### config.mk
export PLATFORM = ihp-sg13g2
export DESIGN_NAME = pipe_hazard_ctrl
export DESIGN_NICKNAME = d
export VERILOG_FILES = /design/src/rtl/pipe_hazard_pkg.sv /design/src/rtl/pipe_hazard_ctrl_sat_cnt.sv /design/src/rtl/pipe_hazard_ctrl.sv
export SDC_FILE = /design/constraint.sdc
export NUM_CORES = 1
export LEC_CHECK = 0
export ABC_CLOCK_PERIOD_IN_PS = 1100
export BUFFER_PORTS_ARGS = -buffer_cell sg13g2_buf_2
export CORE_AREA = 24 24 87 90
export DETAILED_ROUTE_END_ITERATION = 10
export DIE_AREA = 0 0 111 114
export PLACE_DENSITY = 0.37
export SLEW_MARGIN = 20
export SYNTH_ARGS = -nofsm -noshare
export SYNTH_HDL_FRONTEND = slang
export SYNTH_HIERARCHICAL = 1
export SYNTH_SLANG_ARGS = --single-unit
### constraint.sdc
create_clock -name clk_i -period 1.1 [get_ports clk_i]
set_clock_uncertainty 0.2 [all_clocks]
set_input_delay 0.11 -clock clk_i [delete_from_list [all_inputs] [get_ports clk_i]]
set_output_delay 0.11 -clock clk_i [all_outputs]
set_load 0.005 [all_outputs]
### src/rtl/pipe_hazard_pkg.sv
// Shared types and constants for the pipeline hazard controller.
package pipe_hazard_pkg;

  localparam logic RUN        = 1'b0;
  localparam logic LOAD_STALL = 1'b1;
  localparam int   REG_ADDR_W = 3;
  localparam int   PERF_CNT_W = 16;

  typedef enum logic {
    ST_RUN        = RUN,
    ST_LOAD_STALL = LOAD_STALL
  } hz_state_e;

  typedef struct packed {
    logic pc_write;
    logic ifid_write;
    logic ifid_flush;
    logic idex_write;
    logic idex_flush;
  } hz_ctrl_t;

  function automatic hz_ctrl_t ctrl_default();
    hz_ctrl_t c;
    c.pc_write   = 1'b1;
    c.ifid_write = 1'b1;
    c.ifid_flush = 1'b0;
    c.idex_write = 1'b1;
    c.idex_flush = 1'b0;
    return c;
  endfunction

  // Freeze holds every stage; no bubble is injected while memory is busy.
  function automatic hz_ctrl_t ctrl_freeze();
    hz_ctrl_t c;
    c.pc_write   = 1'b0;
    c.ifid_write = 1'b0;
    c.ifid_flush = 1'b0;
    c.idex_write = 1'b0;
    c.idex_flush = 1'b0;
    return c;
  endfunction

  function automatic hz_ctrl_t ctrl_redirect();
    hz_ctrl_t c;
    c.pc_write   = 1'b1;
    c.ifid_write = 1'b1;
    c.ifid_flush = 1'b1;
    c.idex_write = 1'b1;
    c.idex_flush = 1'b1;
    return c;
  endfunction

  function automatic hz_ctrl_t ctrl_stall();
    hz_ctrl_t c;
    c.pc_write   = 1'b0;
    c.ifid_write = 1'b0;
    c.ifid_flush = 1'b0;
    c.idex_write = 1'b1;
    c.idex_flush = 1'b1;
    return c;
  endfunction

endpackage

### src/rtl/pipe_hazard_ctrl_sat_cnt.sv
// Saturating event counter with synchronous clear, used for hazard statistics.
module hazard_sat_cnt
  import pipe_hazard_pkg::*;
(
  input  logic                  clk_i,
  input  logic                  clr,
  input  logic                  inc,
  output logic [PERF_CNT_W-1:0] count
);

  always_ff @(posedge clk_i) begin
    if (clr) begin
      count <= '0;
    end else if (inc && (count != '1)) begin
      count <= count + 1'b1;
    end
  end

endmodule

### src/rtl/pipe_hazard_ctrl.sv
// Stall/flush controller for the 16-bit 5-stage pipeline.
// Performance counters are built only when HAZARD_PERF_CNT_EN is defined.
module pipe_hazard_ctrl
  import pipe_hazard_pkg::*;
#(
  parameter int unsigned LOAD_STALL_CYCLES = 1
) (
  input  logic                  clk_i,
  input  logic                  rst_i,
  input  logic [REG_ADDR_W-1:0] id_rs_addr_i,
  input  logic [REG_ADDR_W-1:0] id_rt_addr_i,
  input  logic                  id_uses_rs_i,
  input  logic                  id_uses_rt_i,
  input  logic                  idex_memread_i,
  input  logic [REG_ADDR_W-1:0] idex_wr_addr_i,
  input  logic                  ex_redirect_i,
  input  logic                  mem_busy_i,
  output logic                  pc_write_o,
  output logic                  ifid_write_o,
  output logic                  ifid_flush_o,
  output logic                  idex_write_o,
  output logic                  idex_flush_o,
`ifdef HAZARD_PERF_CNT_EN
  output logic [PERF_CNT_W-1:0] stall_cycles_o,
  output logic [PERF_CNT_W-1:0] flush_events_o,
`endif
  output logic                  dbg_state_o,
  output logic [2:0]            dbg_cnt_o
);

  // The first bubble is inserted from RUN, so the stall state covers the rest.
  localparam logic [2:0] STALL_RELOAD = 3'(LOAD_STALL_CYCLES - 1);

  hz_state_e state, nxt_state;
  logic [2:0] cnt, nxt_cnt;
  hz_ctrl_t   ctrl;
  logic       hazard;

  // Register 0 is compared like any other address.
  assign hazard = idex_memread_i &&
                  ((id_uses_rs_i && (id_rs_addr_i == idex_wr_addr_i)) ||
                   (id_uses_rt_i && (id_rt_addr_i == idex_wr_addr_i)));

  always_comb begin
    ctrl      = ctrl_default();
    nxt_state = state;
    nxt_cnt   = cnt;
    if (rst_i) begin
      ctrl = ctrl_default();
    end else if (mem_busy_i) begin
      ctrl = ctrl_freeze();
    end else if (ex_redirect_i) begin
      ctrl      = ctrl_redirect();
      nxt_state = ST_RUN;
      nxt_cnt   = '0;
    end else if (state == ST_LOAD_STALL) begin
      ctrl    = ctrl_stall();
      nxt_cnt = cnt - 3'd1;
      if (cnt == 3'd1) begin
        nxt_state = ST_RUN;
      end
    end else if (hazard) begin
      ctrl = ctrl_stall();
      if (LOAD_STALL_CYCLES > 1) begin
        nxt_state = ST_LOAD_STALL;
        nxt_cnt   = STALL_RELOAD;
      end
    end
  end

  always_ff @(posedge clk_i) begin
    if (rst_i) begin
      state <= ST_RUN;
      cnt   <= '0;
    end else begin
      state <= nxt_state;
      cnt   <= nxt_cnt;
    end
  end

  assign pc_write_o   = ctrl.pc_write;
  assign ifid_write_o = ctrl.ifid_write;
  assign ifid_flush_o = ctrl.ifid_flush;
  assign idex_write_o = ctrl.idex_write;
  assign idex_flush_o = ctrl.idex_flush;
  assign dbg_state_o  = state;
  assign dbg_cnt_o    = cnt;

`ifdef HAZARD_PERF_CNT_EN
  hazard_sat_cnt u_stall_cnt (
    .clk_i (clk_i),
    .clr   (rst_i),
    .inc   (!ctrl.pc_write),
    .count (stall_cycles_o)
  );

  hazard_sat_cnt u_flush_cnt (
    .clk_i (clk_i),
    .clr   (rst_i),
    .inc   (ctrl.ifid_flush),
    .count (flush_events_o)
  );
`endif

endmodule

==> results.py, run 1 <==
metrics = {
    "floorplan": {
        "die_w_um": 111,
        "nWellTaps": 0,
        "io_pins": 25,
        "die-area_sq_um": 12700,
        "fp.dieH_um": 114,
        "design.core.area_sq_um": 3800,
        "floorplan.initialDensity_pct": 15.3,
        "core.rowCount": 16,
    },
    "detailed_routing": {
        "drt_iter0_markers": 22,
        "top_layer": "Metal4",
        "ant_nets": 0,
        "vias": 411,
        "wl_metal3_um": 1080,
        "totalWireLength_um": 1890,
        "via_per_inst": 5.48,
        "wl_per_cell_um": 25.2,
        "drc": 0,
        "drtPass1Iterations": 2,
        "wl_metal2_um": 792,
        "wl_metal4_um": 13,
    },
    "placed_design": {
        "dpl-instance-area_sq_um": 813,
        "dp_hpwl_um": 1620,
        "numPortBuffers": 24,
        "preCtsSetupSlack_ns": 0.0946,
        "dp.cells": 70,
        "gp_congestion": 0.550,
    },
    "sta": {
        "setup_viol": 0,
        "drv_fanout": 0,
        "period_needed_ns": 0.991,
        "setup_ws_ns": 0.109,
        "fmax_mhz": 1010,
        "drv_slew": 0,
        "fin_hold_ws_ns": 0.00516,
        "worst_pin_slew_ns": 0.211,
        "fin_crit_sh_pct": 90.1,
        "slew_headroom_pct": 91.6,
        "hold_violations": 0,
        "setup_tns_ns": 0,
        "rsz0062_at_grt": "no",
    },
    "yosys": {
        "synth_area_leaders": "dfrbpq_1 (34%), xnor2_1 (15%), a21oi_1 (13%)",
        "synth.most_common_cell": "a21oi_1",
        "ys_top_cells_by_count": "a21oi_1 (8), xnor2_1 (6), dfrbpq_1 (4), o21ai_1 (4)",
        "netlist_area_sq_um": 581,
        "synth_top_area_share_pct": 33.8,
        "syn_area_per_cell_sq_um": 13.2,
        "synth_ff_type": "dfrbpq_1",
        "synth-seq-cells": 4,
        "syn_inst": 44,
        "ys_types": 17,
        "yosysWarnings": 3,
        "synth_top_cell_by_area": "dfrbpq_1",
        "ys_seq_area_share_pct": 33.8,
    },
    "final_layout": {
        "areaGrowthSynthToFinish_pct": 51.3,
        "fin_area_sq_um": 878,
        "nets": 93,
        "instances_no_fill": 75,
        "num-fill-cells": 295,
        "antennaDiodeCount": 0,
        "drive_gt1_share_pct": 38.7,
    },
    "clock_network": {
        "cts.path.max_buffers": 2,
        "cts_post_setup_buffers_inserted": 0,
        "htreeDepth": 1,
        "cts.clk_slew.worst_paths_ns": 0.03,
        "cts.sinks": 4,
        "ctsRootBufferMaster": "buf_2",
        "cts-buffers-inserted": 3,
        "clk_latency_ns": 0.14,
        "cts_tree": "done",
    },
    "min_path": {
        "hold_path.class": "in2reg",
        "hold_path_depth": 3,
        "hold_start": "rst_i",
    },
    "setup_path": {
        "path_class": "in2out",
        "critical_path.endpoint": "pc_write_o",
        "cp-startpoint": "idex_wr_addr_i[1]",
        "required_ns": 0.79,
        "worstSetupEndpointType": "output pin",
        "crit_fanout": 2,
        "r2r.worst_path.cells": 4,
        "timing.rr.start": "dbg_cnt_o[0]",
        "r2r_end": "dbg_cnt_o[1]",
        "critPathLaunchType": "primary input",
        "critPathArrivalTime_ns": 0.68,
        "r2r_slack_ns": 0.13,
    },
    "grt": {
        "grt_pass1_vias": 459,
        "grt_use_total_pct": 2.25,
        "grt_max_degree": 8,
        "grt-ovfl-total": 0,
        "antenna_found_initial": 0,
        "grt_pass1_wl_um": 2850,
    },
    "flow_run": {
        "maxCapViolCount": 0,
    },
    "pwr": {
        "power_density_nw_per_um2": 411,
        "p_leak_nw": 182,
        "vdd_drop_max_v": 0.00611,
    },
    "outcome": {
        "status": "complete, no violations",
    },
}
[worst min-delay path by stage]
stage | endpoint
after floorplan | dbg_cnt_o[0]
after global placement | dbg_cnt_o[0]
after detailed placement | dbg_cnt_o[0]
after CTS | dbg_state_o
after global routing | dbg_state_o
final | dbg_state_o
[registers in the layout, summed over array words and instances, names as in the netlist]
register     cells
dbg_cnt_o        3
dbg_state_o      1
[metal layers]
metal	global-route usage [%]	vias to the layer above
Metal1	-	213
Metal2	4.78	192
Metal3	4.26	6
Metal4	0	0
Metal5	0	-
[cell usage in the layout (no fill, tap or decap)]
cell type / n
tiehi: 4
inv_1: 3
buf_2: 27
or2_1: 3
nor2_2: 1
dlygate4sd3_1: 2
nand2b_1: 2
nand2_1: 1
and2_1: 1
nor2b_1: 1
dfrbpq_2: 1
nand4_1: 3
a21oi_1: 8
nor4_1: 1
nor2_1: 2
dfrbpq_1: 3
nand3b_1: 1
o21ai_1: 4
nor3_1: 1
xnor2_1: 6
[critical path, cell delays in order]
cell and delay [ns]:
buf_2 0.07, xnor2_1 0.10, nand4_1 0.15, a21oi_1 0.11
nor2_1 0.06, buf_2 0.08
[timing repair]
action	in CTS	in global routing
endpoints found under the hold margin	2	0
gates resized for setup	0	2
endpoints found under the setup margin	0	4
hold buffers	2	0
[layout make-up]
type / instances / area (sq um) / share of cell area [%]
inverters: 3 / 16.3 / 1.86
flip-flops and latches: 4 / 198 / 22.5
tie cells: 4 / 29.0 / 3.31
multi-input cells: 35 / 357 / 40.7
repair buffers: 26 / 250 / 28.5
clock buffers: 3 / 27.2 / 3.10
[cell families after synthesis]
family,after synthesis,synth area share [%]
AO/OA/AOI/OAI,12,18.8
other,1,1.25
flip-flops,4,33.8
XOR/XNOR,6,15.0
AND/OR/NAND/NOR,17,27.2
buffers and inverters,4,4.06
[report_power, final]
part           switching (W)  total [W]  internal, W
logic              0.0000301  0.0000680    0.0000379
registers         0.00000111   0.000200     0.000199
clock network      0.0000393  0.0000927    0.0000532
[through the flow]
stage	util [%]	total power, W
floorplan	-	0.000229
global placement	21.4	0.000267
detailed placement	21.4	0.000266
CTS	22.9	0.000362
global route	23.1	0.000378
finish	23.1	0.000361
(Power assumes the default switching activity.)
==> run 2, diff against run 1 <==
--- a/config.mk
+++ b/config.mk
@@ -8,6 +8,7 @@
 export ABC_CLOCK_PERIOD_IN_PS = 1100
 export BUFFER_PORTS_ARGS = -buffer_cell sg13g2_buf_2
 export CORE_AREA = 24 24 87 90
+export CTS_BUF_LIST = sg13g2_buf_4 sg13g2_buf_8 sg13g2_buf_16
 export DETAILED_ROUTE_END_ITERATION = 10
 export DIE_AREA = 0 0 111 114
 export PLACE_DENSITY = 0.37
==> run 2 against run 1 <==
- clock power grew 52%
- wire length grew 1.7%
- register-to-register slack is essentially flat
- via count grew 2.2%
- final cell count grew 2.7%
- global-route usage is essentially flat
- flip-flop and latch count is the same
- non-clock buffer count grew 2
- maximum frequency shrank 0.86%
==> results.py, run 2 (synthesis gave the netlist of run 1 again) <==
metrics = {
    "outcome": {
        "status": "complete, no violations",
    },
    "pwr": {
        "power_density_nw_per_um2": 451,
        "power_w": 0.000408,
        "p_int_w": 0.000335,
        "p_leak_nw": 181,
        "pwr-share-comb_pct": 16.3,
        "p_sw_share_pct": 17.9,
        "vdd_drop_max_v": 0.00243,
        "power.share.clock_pct": 34.5,
        "power_frac_seq_pct": 49.2,
        "p_sw_w": 0.0000728,
    },
    "grt": {
        "grt_pass1_wl_um": 2860,
        "grt-ovfl-total": 0,
        "grt_max_degree": 8,
        "antenna_found_initial": 0,
        "grt_util_metal4_pct": 0,
        "grt_pass1_vias": 458,
        "grt_use_total_pct": 2.20,
        "use_metal3_pct": 4.15,
        "gr-max-usage-layer": "Metal2",
        "grt.metal2_usage_pct": 4.70,
    },
    "final_layout": {
        "antennaDiodeCount": 0,
        "nets": 95,
        "instances_no_fill": 77,
        "fin_util_pct": 23.8,
        "areaGrowthSynthToFinish_pct": 55.6,
        "final_cell_mix": "buf_2 (24), a21oi_1 (8), xnor2_1 (6), o21ai_1 (4), tiehi (4)",
        "drive_gt1_share_pct": 39.0,
        "largest_reg_flops": 3,
        "final_common_cell": "buf_2",
    },
    "setup_path": {
        "crit_family": "simple AND/OR/NAND/NOR gates",
        "path_buf_inv": 2,
        "crit_path_cell_trace": "buf_2, xnor2_1, nand4_1, a21oi_1, nor2_2, buf_2",
        "worstSetupEndpointType": "output pin",
        "slowest_stage": "nand4_1",
        "cp_common_cell": "buf_2",
        "critPathArrivalTime_ns": 0.69,
        "cpPeakStageDelay_ns": 0.15,
        "crit_fanout": 2,
        "required_ns": 0.79,
        "path_class": "in2out",
        "critPathLaunchType": "primary input",
    },
    "detailed_routing": {
        "wl_per_cell_um": 24.9,
        "ant_nets": 0,
        "drtPass1Iterations": 4,
        "via_per_inst": 5.45,
        "vias": 420,
        "totalWireLength_um": 1920,
        "drt_iter0_markers": 32,
        "drc": 0,
    },
    "clock_network": {
        "cts_tree": "done",
        "cts.sinks": 4,
        "htreeDepth": 1,
        "cts.path.max_buffers": 2,
        "cts.clk_slew.worst_paths_ns": 0.03,
        "ctsRootBufferMaster": "buf_4",
        "cts-buffers-inserted": 3,
        "clk_latency_ns": 0.16,
    },
    "floorplan": {
        "fp.dieH_um": 114,
        "die-area_sq_um": 12700,
        "die_w_um": 111,
        "io_pins": 25,
        "floorplan.initialDensity_pct": 15.3,
        "core.rowCount": 16,
        "design.core.area_sq_um": 3800,
        "nWellTaps": 0,
    },
    "sta": {
        "setup_ws_ns": 0.100,
        "worst_pin_slew_ns": 0.219,
        "period_needed_ns": 1.00,
        "drv_fanout": 0,
        "fin_crit_sh_pct": 90.9,
        "rsz0062_at_grt": "no",
        "hold_violations": 0,
        "fmax_mhz": 1000,
        "setup_tns_ns": 0,
        "slew_headroom_pct": 91.3,
        "drv_slew": 0,
        "setup_viol": 0,
    },
    "flow_run": {
        "maxCapViolCount": 0,
    },
    "placed_design": {
        "numPortBuffers": 24,
        "dp_hpwl_um": 1620,
        "preCtsSetupSlack_ns": 0.0946,
        "dp.cells": 70,
        "gp_congestion": 0.550,
    },
    "min_path": {
        "hold_path.class": "in2reg",
    },
}
run 2: cell types whose count changed in the layout (fill, tap and decap cells not counted), sizes merged:
cell | before | now
buf | 27 | 30
dlygate4sd3 | 2 | 1
run 2: timing repair:
item,CTS,global route
setup buffers,0,3
gates resized for setup,0,3
setup endpoints to repair,0,4
hold buffers,1,0
endpoints found under the hold margin,3,0
run 2: per-stage QoR:
| step | cell area (sq um) | hold slack, ns |
|---|---|---|
| final | 904 | 0.00782 |
| after global placement | 813 | 0.0868 |
| after floorplan | 602 | -0.0373 |
| after global routing | 904 | 0.0340 |
| after CTS | 873 | -0.0106 |
| after detailed placement | 813 | 0.0837 |
run 2: area by class of cell:
class	instances	area, sq um
fill	291	2900
multi-input combinational	35	361
timing repair buffer	28	256
sequential	4	198
clock buffer	3	43.5
tie	4	29.0
inverter	3	16.3
run 2: per-layer routing:
layer	routed length (um)	vias up	share of wire [%]
Metal1	-	217	-
Metal2	780	191	41
Metal3	1100	12	57
Metal4	40	0	2.1
Metal5	0	-	0
run 2: final timing paths:
path                       end  depth (start not counted)  slack [ns]               from
setup / recovery    pc_write_o                          6        0.10  idex_wr_addr_i[1]
hold / removal     dbg_state_o                          3       0.008         mem_busy_i
setup reg to reg  dbg_cnt_o[1]                          4        0.12       dbg_cnt_o[0]
hold reg to reg   dbg_cnt_o[2]                          1        0.11       dbg_cnt_o[2]
run 2: power groups by stage:
stage	Sequential [W]	Clock [W]	Combinational, W
finish	0.000201	0.000141	0.0000665
floorplan	0.000202	0	0.0000268
CTS	0.000201	0.000142	0.0000665
global placement	0.000202	0	0.0000644
global route	0.000201	0.000151	0.0000748
detailed placement	0.000202	0	0.0000640
run 2: tightest hold or removal path: stages:
cell and delay, ns:
buf_2 0.09, inv_1 0.07, a21oi_1 0.07
